[config.mk]
export PLATFORM = ihp-sg13g2
export DESIGN_NAME = fifo_wptr_full_ctrl_flat
export DESIGN_NICKNAME = d
export VERILOG_FILES = /design/src/rtl/fifo_wptr_full_ctrl_if.sv /design/src/rtl/fifo_wptr_full_ctrl.sv /design/src/flat_wrapper.sv
export SDC_FILE = /design/constraint.sdc
export NUM_CORES = 1
export LEC_CHECK = 0
export BUFFER_PORTS_ARGS = -buffer_cell sg13g2_buf_2
export CAP_MARGIN = 10
export CORE_UTILIZATION = 39
export DETAILED_ROUTE_END_ITERATION = 8
export PLACE_DENSITY = 0.73
export SYNTH_ARGS = -nofsm -noshare
export SYNTH_HDL_FRONTEND = slang
export SYNTH_SLANG_ARGS = --single-unit
[constraint.sdc]
create_clock -name clk -period 1.5 [get_ports clk]
set_input_delay 0.15 -clock clk [delete_from_list [all_inputs] [get_ports clk]]
set_output_delay 0.15 -clock clk [all_outputs]
set_load 0.03 [all_outputs]
[src/rtl/fifo_wptr_full_ctrl_if.sv]
// Write-side bundle of the async FIFO: producer request, synchronised read
// pointer, and the pointer/flag outputs of the write controller.
interface fifo_wptr_full_ctrl_if #(
  parameter int N = 4
);
  logic         winc;
  logic [N:0]   wq2_rptr;
  logic         wen;
  logic [N-1:0] waddr;
  logic [N:0]   wbin;
  logic         wfull;
  logic         walmost_full;
  logic [N:0]   wcount;
  logic         wovf;

  // master: the write-domain environment (producer + read-pointer synchroniser)
  modport master (
    output winc, wq2_rptr,
    input  wen, waddr, wbin, wfull, walmost_full, wcount, wovf
  );

  modport slave (
    input  winc, wq2_rptr,
    output wen, waddr, wbin, wfull, walmost_full, wcount, wovf
  );
endinterface

[src/rtl/fifo_wptr_full_ctrl.sv]
// Async FIFO write-pointer and full-flag controller (write clock domain).
// Flags describe the state after this cycle's write, so there is no extra latency.
module fifo_wptr_full_ctrl #(
  parameter int N         = 4,
  parameter int AF_THRESH = 12
) (
  input  logic                   clk,
  input  logic                   rst,
  fifo_wptr_full_ctrl_if.slave   wif
);

  localparam logic [N:0] DEPTH    = (N+1)'(2**N);
  localparam logic [N:0] AF_LEVEL = (N+1)'(AF_THRESH);

  logic [N:0] rbin;
  logic [N:0] wbin_next;
  logic [N:0] fill_next;
  logic [N:0] wbin_q;
  logic [N:0] wcount_q;
  logic       wfull_q;
  logic       walmost_full_q;
  logic       wovf_q;
  logic       wen_c;

  // Gray to binary: each binary bit is the parity of the Gray bits at and above it.
  always_comb begin
    rbin = '0;
    for (int i = 0; i <= N; i++) begin
      rbin[i] = ^(wif.wq2_rptr >> i);
    end
  end

  always_comb begin
    wen_c     = wif.winc & ~wfull_q & ~rst;
    wbin_next = wbin_q + {{N{1'b0}}, wen_c};
    fill_next = wbin_next - rbin;
  end

  always_ff @(posedge clk) begin
    if (rst) begin
      wbin_q         <= '0;
      wcount_q       <= '0;
      wfull_q        <= 1'b0;
      walmost_full_q <= 1'b0;
      wovf_q         <= 1'b0;
    end else begin
      wbin_q         <= wbin_next;
      wcount_q       <= fill_next;
      wfull_q        <= (fill_next == DEPTH);
      walmost_full_q <= (fill_next >= AF_LEVEL);
      wovf_q         <= wovf_q | (wif.winc & wfull_q);
    end
  end

  assign wif.wen          = wen_c;
  assign wif.waddr        = wbin_q[N-1:0];
  assign wif.wbin         = wbin_q;
  assign wif.wfull        = wfull_q;
  assign wif.walmost_full = walmost_full_q;
  assign wif.wcount       = wcount_q;
  assign wif.wovf         = wovf_q;

endmodule

[src/flat_wrapper.sv]
// flat-port wrapper written by rule: the top's interface ports become plain ports
module fifo_wptr_full_ctrl_flat 
#(
  parameter int N         = 4,
  parameter int AF_THRESH = 12
)
  (clk, rst, wif_winc, wif_wq2_rptr, wif_wen, wif_waddr, wif_wbin, wif_wfull, wif_walmost_full, wif_wcount, wif_wovf);
  fifo_wptr_full_ctrl_if #(.N(N)) wif_i ();
  input  logic clk;
  input  logic rst;
  input wire logic [$bits(wif_i.winc)-1:0] wif_winc;
  input wire logic [$bits(wif_i.wq2_rptr)-1:0] wif_wq2_rptr;
  output wire logic [$bits(wif_i.wen)-1:0] wif_wen;
  output wire logic [$bits(wif_i.waddr)-1:0] wif_waddr;
  output wire logic [$bits(wif_i.wbin)-1:0] wif_wbin;
  output wire logic [$bits(wif_i.wfull)-1:0] wif_wfull;
  output wire logic [$bits(wif_i.walmost_full)-1:0] wif_walmost_full;
  output wire logic [$bits(wif_i.wcount)-1:0] wif_wcount;
  output wire logic [$bits(wif_i.wovf)-1:0] wif_wovf;
  assign wif_i.winc = wif_winc;
  assign wif_i.wq2_rptr = wif_wq2_rptr;
  assign wif_wen = wif_i.wen;
  assign wif_waddr = wif_i.waddr;
  assign wif_wbin = wif_i.wbin;
  assign wif_wfull = wif_i.wfull;
  assign wif_walmost_full = wif_i.walmost_full;
  assign wif_wcount = wif_i.wcount;
  assign wif_wovf = wif_i.wovf;
  fifo_wptr_full_ctrl #(.N(N), .AF_THRESH(AF_THRESH)) u_core (.clk(clk), .rst(rst), .wif(wif_i));
endmodule
==> results of run 1 <==
==> path summary, 6_finish.rpt <==
kind | end | slack (ns) | cells after the start
min | u_core.wif.wovf | 0.17 | 3
max | u_core.wif.walmost_full | -0.04 | 10
min reg2reg | u_core.wif.wovf | 0.31 | 2
max reg2reg | u_core.wif.walmost_full | -0.04 | 10
==> per-layer routing <==
layer / track usage / vias up
Metal5: 0 / -
Metal3: 0.0617 / 20
Metal4: 0 / 0
Metal1: - / 531
Metal2: 0.141 / 441
==> report_power, final <==
group | total [uW] | internal, uW | switching, uW
sequential | 512 | 505 | 7.16
clock | 112 | 42.2 | 69.6
combinational | 249 | 107 | 143
total | 873 | 654 | 219
==> metrics by stage <==
step,instances,setup TNS (ns)
after floorplan,131,0
after global placement,170,0
after detailed placement,170,-0.0787
after CTS,183,0
after global routing,188,-0.386
final,188,-0.0469
==> cell usage in the layout, fill, tap and decap left out <==
cell type / n
sg13g2_nor3_1: 2
sg13g2_tiehi: 13
sg13g2_mux2_2: 1
sg13g2_nand4_1: 1
sg13g2_xnor2_1: 15
sg13g2_and3_1: 2
sg13g2_mux2_1: 2
sg13g2_or2_2: 1
sg13g2_nand3_1: 4
sg13g2_dfrbpq_1: 9
sg13g2_nor2_1: 16
sg13g2_inv_2: 1
sg13g2_or3_1: 1
sg13g2_nand2b_1: 3
sg13g2_inv_1: 6
sg13g2_dfrbpq_2: 4
sg13g2_nor2b_1: 2
sg13g2_buf_2: 29
sg13g2_and3_2: 1
sg13g2_o21ai_1: 3
sg13g2_nor2b_2: 1
sg13g2_xor2_1: 3
sg13g2_a21oi_1: 5
sg13g2_and2_1: 3
sg13g2_buf_1: 34
sg13g2_nor3_2: 1
sg13g2_a22oi_1: 1
sg13g2_nand2b_2: 4
sg13g2_nor4_2: 3
sg13g2_a221oi_1: 2
sg13g2_nand2_2: 1
sg13g2_a21oi_2: 2
sg13g2_nand3b_1: 3
sg13g2_nor4_1: 2
sg13g2_a21o_1: 1
sg13g2_nand2_1: 6
==> cell usage after synthesis (2+ instances only) <==
| library cell | instances | share of area |
|---|---|---|
| sg13g2_dfrbpq_1 | 13 | 0.35 |
| sg13g2_inv_1 | 6 | 0.018 |
| sg13g2_nand3_1 | 4 | 0.020 |
| sg13g2_o21ai_1 | 3 | 0.015 |
| sg13g2_nand2b_1 | 4 | 0.020 |
| sg13g2_xor2_1 | 3 | 0.024 |
| sg13g2_and3_1 | 2 | 0.014 |
| sg13g2_nor2b_1 | 3 | 0.015 |
| sg13g2_xnor2_1 | 15 | 0.12 |
| sg13g2_a221oi_1 | 2 | 0.016 |
| sg13g2_nand3b_1 | 3 | 0.021 |
| sg13g2_nor2_1 | 16 | 0.064 |
| sg13g2_nor4_1 | 3 | 0.018 |
| sg13g2_nand2b_2 | 3 | 0.024 |
| sg13g2_a21oi_1 | 7 | 0.035 |
| sg13g2_mux2_1 | 2 | 0.020 |
| sg13g2_buf_1 | 4 | 0.016 |
| sg13g2_nor3_1 | 3 | 0.015 |
| sg13g2_and2_1 | 3 | 0.015 |
| sg13g2_nor4_2 | 2 | 0.024 |
| sg13g2_nand2_1 | 7 | 0.028 |
==> layout make-up <==
class | instances | share of cell area
Timing Repair Buffer | 60 | 0.206
Clock inverter | 1 | 0.00232
Clock buffer | 3 | 0.0116
Multi-Input combinational cell | 92 | 0.450
Tie cell | 13 | 0.0403
Inverter | 6 | 0.0147
Sequential cell | 13 | 0.275
==> flip-flops by register name, summed over array words and instances (netlist names) <==
register	flops
u_core.wif.walmost_full	1
u_core.wif.wbin	5
u_core.wif.wcount	5
u_core.wif.wfull	1
u_core.wif.wovf	1
==> logic make-up after synthesis <==
family	Yosys count	share of synthesized area
flops	13	0.353
mux	3	0.0312
xor+xnor	18	0.145
simple gates	57	0.306
compound gates	14	0.0795
other cells	1	0.00403
buf+inv	13	0.0806
==> worst max-delay path: cells and delay by family, from the launching register on <==
family	cells	cell delay [ns]
multiplexers	1	0.21
AND/OR/NAND/NOR	5	0.62
AO/OA/AOI/OAI	2	0.19
buffers and inverters	2	0.20
flip-flops	1	0.20
==> timing repair <==
action                     4_1_cts  5_1_grt
resized for setup                2        6
setup buffers                    9        5
pin swaps                        7       13
setup endpoints to repair        2        5
==> impl_metrics.py, run 1 <==
metrics = {
    "place": {
        "place_ws_ns": -0.0544,
        "placedInstanceArea_sq_um": 2170,
        "placement.io_buffers": 25,
        "finalWeightedCongestion": 0.452,
        "detailed_place_hpwl_um": 2810,
    },
    "synthesis": {
        "post_synth_instance_area_sq_um": 1800,
        "yosys_register_bits": 13,
        "netlist_instances": 119,
        "dominantRegCellSynth": "sg13g2_dfrbpq_1",
        "synth_warnings": 1,
        "synth_cell_types": 32,
        "syn_area_per_cell_sq_um": 15.1,
        "yosysSeqAreaShare": 0.353,
    },
    "route": {
        "totalWireLength_um": 3630,
        "drt-vias-per-instance": 5.28,
        "route.metal3.wl_um": 1330,
        "maxUsedRoutingLayer": "Metal4",
        "vias": 992,
        "first_iter_violations": 84,
        "wire_length_per_cell_um": 19.3,
        "number_of_design_rule_violations_left_after_detail_routing": 0,
        "metal2_length_um": 2200,
        "drt_pass1_iterations": 4,
        "drt.antenna.violating_nets": 0,
        "dr_wl_metal4_um": 97,
    },
    "timing": {
        "final.setup_skew_ns": 0.00503,
        "post-route-min-period_ns": 1.54,
        "hold_violations": 0,
        "min_period_over_period": 1.02,
        "fin_worst_hold_slack_ns": 0.175,
        "tightest_slew_ns": 0.192,
        "grt_setup_unrepaired": "yes",
        "setup_slack_ns": -0.0363,
        "fmax_ghz": 0.651,
        "fanout_violations": 0,
        "headroom_to_the_max_slew_limit": 0.923,
        "setup_viol": 2,
        "final_max_slew_viol_count": 0,
    },
    "final_layout": {
        "areaGrowthSynthToFinish_pct": 30.0,
        "fin_nets": 197,
        "multiInputGateArea_sq_um": 1050,
        "postLayoutCoreUtil": 0.539,
        "final_design_area_no_fill_sq_um": 2340,
        "insertedDiodeCount": 0,
        "fillCellCount": 258,
        "drive_gt1_frac": 0.261,
        "register_area_sq_um": 644,
    },
    "clock_tree": {
        "clock_sinks": 13,
        "h_tree_depth_reported_by_cts": 1,
        "max-clock-path-buffers": 2,
        "cts_made_buffers": 3,
        "tritoncts": "built",
        "clock_pin_slew_on_the_worst_setup_and_hold_paths_ns": 0.07,
        "worstSkewPairLatency_ns": 0.17,
        "cts_root_buf": "sg13g2_buf_2",
        "hold_buf_count_cts": 0,
    },
    "setup_path": {
        "worst_ep_arrival_time_ns": 1.60,
        "worstSetupStartpoint": "u_core.wif.wfull",
        "worst_setup_path_end_kind": "register",
        "timing.setup.critical_path_class": "register to register",
        "cp_slowest_cell": "sg13g2_mux2_2",
        "cell_by_cell_listing_of_the_critical_path": "nand2b_2 > buf_1 > nor4_1 > a221oi_1 > buf_1 > nor2b_2 > nor3_2 > nor4_2 > mux2_2 > a21o_1",
        "cpPeakStageDelay_ns": 0.21,
        "rr_startpoint": "u_core.wif.wfull",
        "worst-endpoint-required_ns": 1.57,
        "worst-path-max-fanout": 7,
        "worstSetupStartpointType": "register",
        "critical_path.most_common_cell": "sg13g2_buf_1",
    },
    "die": {
        "initial_core_util": 0.414,
        "die_w_um": 103,
        "placement_rows": 17,
        "taps": 0,
        "core-area_sq_um": 4350,
        "die_y_um": 103,
        "io-pin-count": 26,
        "die_area_sq_um": 10600,
    },
    "outcome": {
        "outcome": "finished with violations",
        "failing_checks": "negative setup slack",
    },
    "global_routing": {
        "number_of_antenna_violations_at_the_first_check_in_global_routing": 0,
        "grt_start_max_net_pins": 9,
        "via_count_of_the_first_global_routing_pass": 962,
        "grtUsageTotal": 0.0481,
        "grt_pass1_wl_um": 5690,
        "grt-ovfl-total": 0,
    },
    "power": {
        "power_per_cell_area_nw_per_um2": 373,
        "cellLeakagePower_uw": 0.134,
        "power_uw": 873,
        "max-vdd-ir-drop_v": 0.00219,
    },
    "hold_path": {
        "min_path_type": "primary input to register",
        "min_from": "wif_winc",
    },
    "run": {
        "max-cap-violations": 0,
    },
}
Power figures use the tool's default switching activity.
==> run 2: changes to the inputs <==
--- a/config.mk
+++ b/config.mk
@@ -10,6 +10,7 @@
 export CORE_UTILIZATION = 39
 export DETAILED_ROUTE_END_ITERATION = 8
 export PLACE_DENSITY = 0.73
+export REMOVE_ABC_BUFFERS = 1
 export SYNTH_ARGS = -nofsm -noshare
 export SYNTH_HDL_FRONTEND = slang
 export SYNTH_SLANG_ARGS = --single-unit
==> impl_metrics.py, run 2 (synthesis results as in run 1) <==
metrics = {
    "clock_tree": {
        "max-clock-path-buffers": 2,
        "clock_pin_slew_on_the_worst_setup_and_hold_paths_ns": 0.07,
        "h_tree_depth_reported_by_cts": 1,
        "tritoncts": "built",
        "worstSkewPairLatency_ns": 0.16,
        "cts_made_buffers": 3,
        "hold_buf_count_cts": 0,
        "clock_sinks": 13,
        "cts_root_buf": "sg13g2_buf_2",
    },
    "final_layout": {
        "areaGrowthSynthToFinish_pct": 25.8,
        "insertedDiodeCount": 0,
        "fin_nets": 185,
        "mostFrequentLayoutCell": "sg13g2_buf_2",
        "top_library_cells_by_usage_in_the_layout_fill_and_taps_aside": "sg13g2_buf_2, sg13g2_buf_1, sg13g2_nor2_1",
        "layoutNonFillerInstCount": 176,
        "drive_gt1_frac": 0.267,
        "postLayoutCoreUtil": 0.521,
    },
    "setup_path": {
        "worst_r2r_path_depth": 9,
        "timing.setup.critical_path_class": "register to register",
        "worst_setup_path_end_kind": "register",
        "worst-r2r-setup-slack_ns": -0.01,
        "worst_ep_arrival_time_ns": 1.57,
        "worstSetupStartpointType": "register",
        "worst-endpoint-required_ns": 1.56,
        "worst-path-max-fanout": 5,
        "reg_to_reg_critical_path_endpoint": "u_core.wif.walmost_full",
        "rr_startpoint": "u_core.wif.wfull",
    },
    "route": {
        "wire_length_per_cell_um": 19.1,
        "drt-vias-per-instance": 5.29,
        "totalWireLength_um": 3370,
        "dr_wl_metal4_um": 176,
        "vias": 931,
        "route.metal3.wl_um": 1240,
        "first_iter_violations": 55,
        "drt_pass1_iterations": 4,
        "maxUsedRoutingLayer": "Metal4",
        "drt.antenna.violating_nets": 0,
        "number_of_design_rule_violations_left_after_detail_routing": 0,
        "metal2_length_um": 1950,
    },
    "hold_path": {
        "min_path_type": "primary input to register",
        "min_delay_worst_endpoint": "u_core.wif.wcount[1]",
        "min_from": "rst",
        "min_path_cells": 2,
    },
    "timing": {
        "final_max_slew_viol_count": 0,
        "post-route-min-period_ns": 1.51,
        "hold_violations": 0,
        "fin_worst_hold_slack_ns": 0.163,
        "final.setup_skew_ns": 0.00243,
        "setup_slack_ns": -0.0139,
        "fmax_ghz": 0.661,
        "tightest_slew_ns": 0.182,
        "headroom_to_the_max_slew_limit": 0.928,
        "min_period_over_period": 1.01,
        "setup_viol": 1,
        "grt_setup_unrepaired": "yes",
        "fanout_violations": 0,
    },
    "outcome": {
        "outcome": "finished with violations",
        "failing_checks": "negative setup slack",
    },
    "power": {
        "max-vdd-ir-drop_v": 0.000722,
        "cellLeakagePower_uw": 0.141,
        "power_per_cell_area_nw_per_um2": 380,
    },
    "place": {
        "finalWeightedCongestion": 0.454,
        "placement.io_buffers": 25,
        "detailed_place_hpwl_um": 2810,
        "dp.cells": 168,
    },
    "global_routing": {
        "grt_start_max_net_pins": 9,
        "number_of_antenna_violations_at_the_first_check_in_global_routing": 0,
        "grtUsageTotal": 0.0447,
        "via_count_of_the_first_global_routing_pass": 877,
        "grt_pass1_wl_um": 5300,
        "grt-ovfl-total": 0,
    },
    "die": {
        "io-pin-count": 26,
        "initial_core_util": 0.414,
        "die_y_um": 103,
        "die_area_sq_um": 10600,
        "taps": 0,
        "placement_rows": 17,
        "die_w_um": 103,
        "core-area_sq_um": 4350,
    },
    "run": {
        "max-cap-violations": 0,
    },
}
-- run 2: cell type report --
class | instances | area, sq um
timing repair buffer | 48 | 437
multi-input combinational | 92 | 1030
fill | 256 | 2080
sequential | 13 | 642
inverter | 6 | 32.7
clock inverter | 1 | 5.44
tie | 13 | 94.3
clock buffer | 3 | 27.2
-- run 2: worst max path at each step --
stage,start,endpoint,slack (ns),cells after the start
after floorplan,u_core.wif.wbin[0],u_core.wif.walmost_full,-0.19,8
after global placement,wif_wq2_rptr[3],u_core.wif.walmost_full,0.004,9
after detailed placement,wif_wq2_rptr[3],u_core.wif.walmost_full,-0.02,9
after CTS,u_core.wif.wfull,u_core.wif.wfull,0.001,9
after global routing,u_core.wif.wfull,u_core.wif.wfull,-0.11,9
final,u_core.wif.wfull,u_core.wif.walmost_full,-0.01,9
-- run 2: power by group --
group          total [uW]  switching [uW]  internal (uW)
sequential            513            6.96            506
combinational         244             138            106
clock                 104            62.3           42.0
total                 861             207            654
-- run 2: worst max-delay path, stage by stage, from the launching register on --
cell and delay [ns]:
sg13g2_dfrbpq_2 0.20, sg13g2_nand2b_2 0.14, sg13g2_buf_4 0.10, sg13g2_or3_1 0.14
sg13g2_o21ai_1 0.11, sg13g2_and3_2 0.18, sg13g2_a21oi_1 0.08, sg13g2_nor4_2 0.13
sg13g2_mux2_2 0.21, sg13g2_a21o_1 0.11
-- run 2: repair_timing --
action / 4_1_cts / 5_1_grt
setup buffers: 1 / 3
hold endpoints to repair: 0 / 0
pin swaps: 0 / 2
setup endpoints to repair: 2 / 3
resized for setup: 2 / 6
-- run 2: stage by stage --
stage	setup TNS, ns	setup WS [ns]	cell area (sq um)	total power, uW
2_1_floorplan	-0.434	-0.187	1780	673
3_3_place_gp	0	0.00406	2160	747
3_5_place_dp	-0.0317	-0.0231	2160	755
4_1_cts	0	0.00145	2220	860
5_1_grt	-0.204	-0.107	2270	908
6_report	-0.0139	-0.0139	2270	861
-- run 2: routing by layer --
metal,track usage,vias up
Metal1,-,507
Metal2,0.132,391
Metal3,0.0542,33
Metal4,0.00413,0
Metal5,0,-
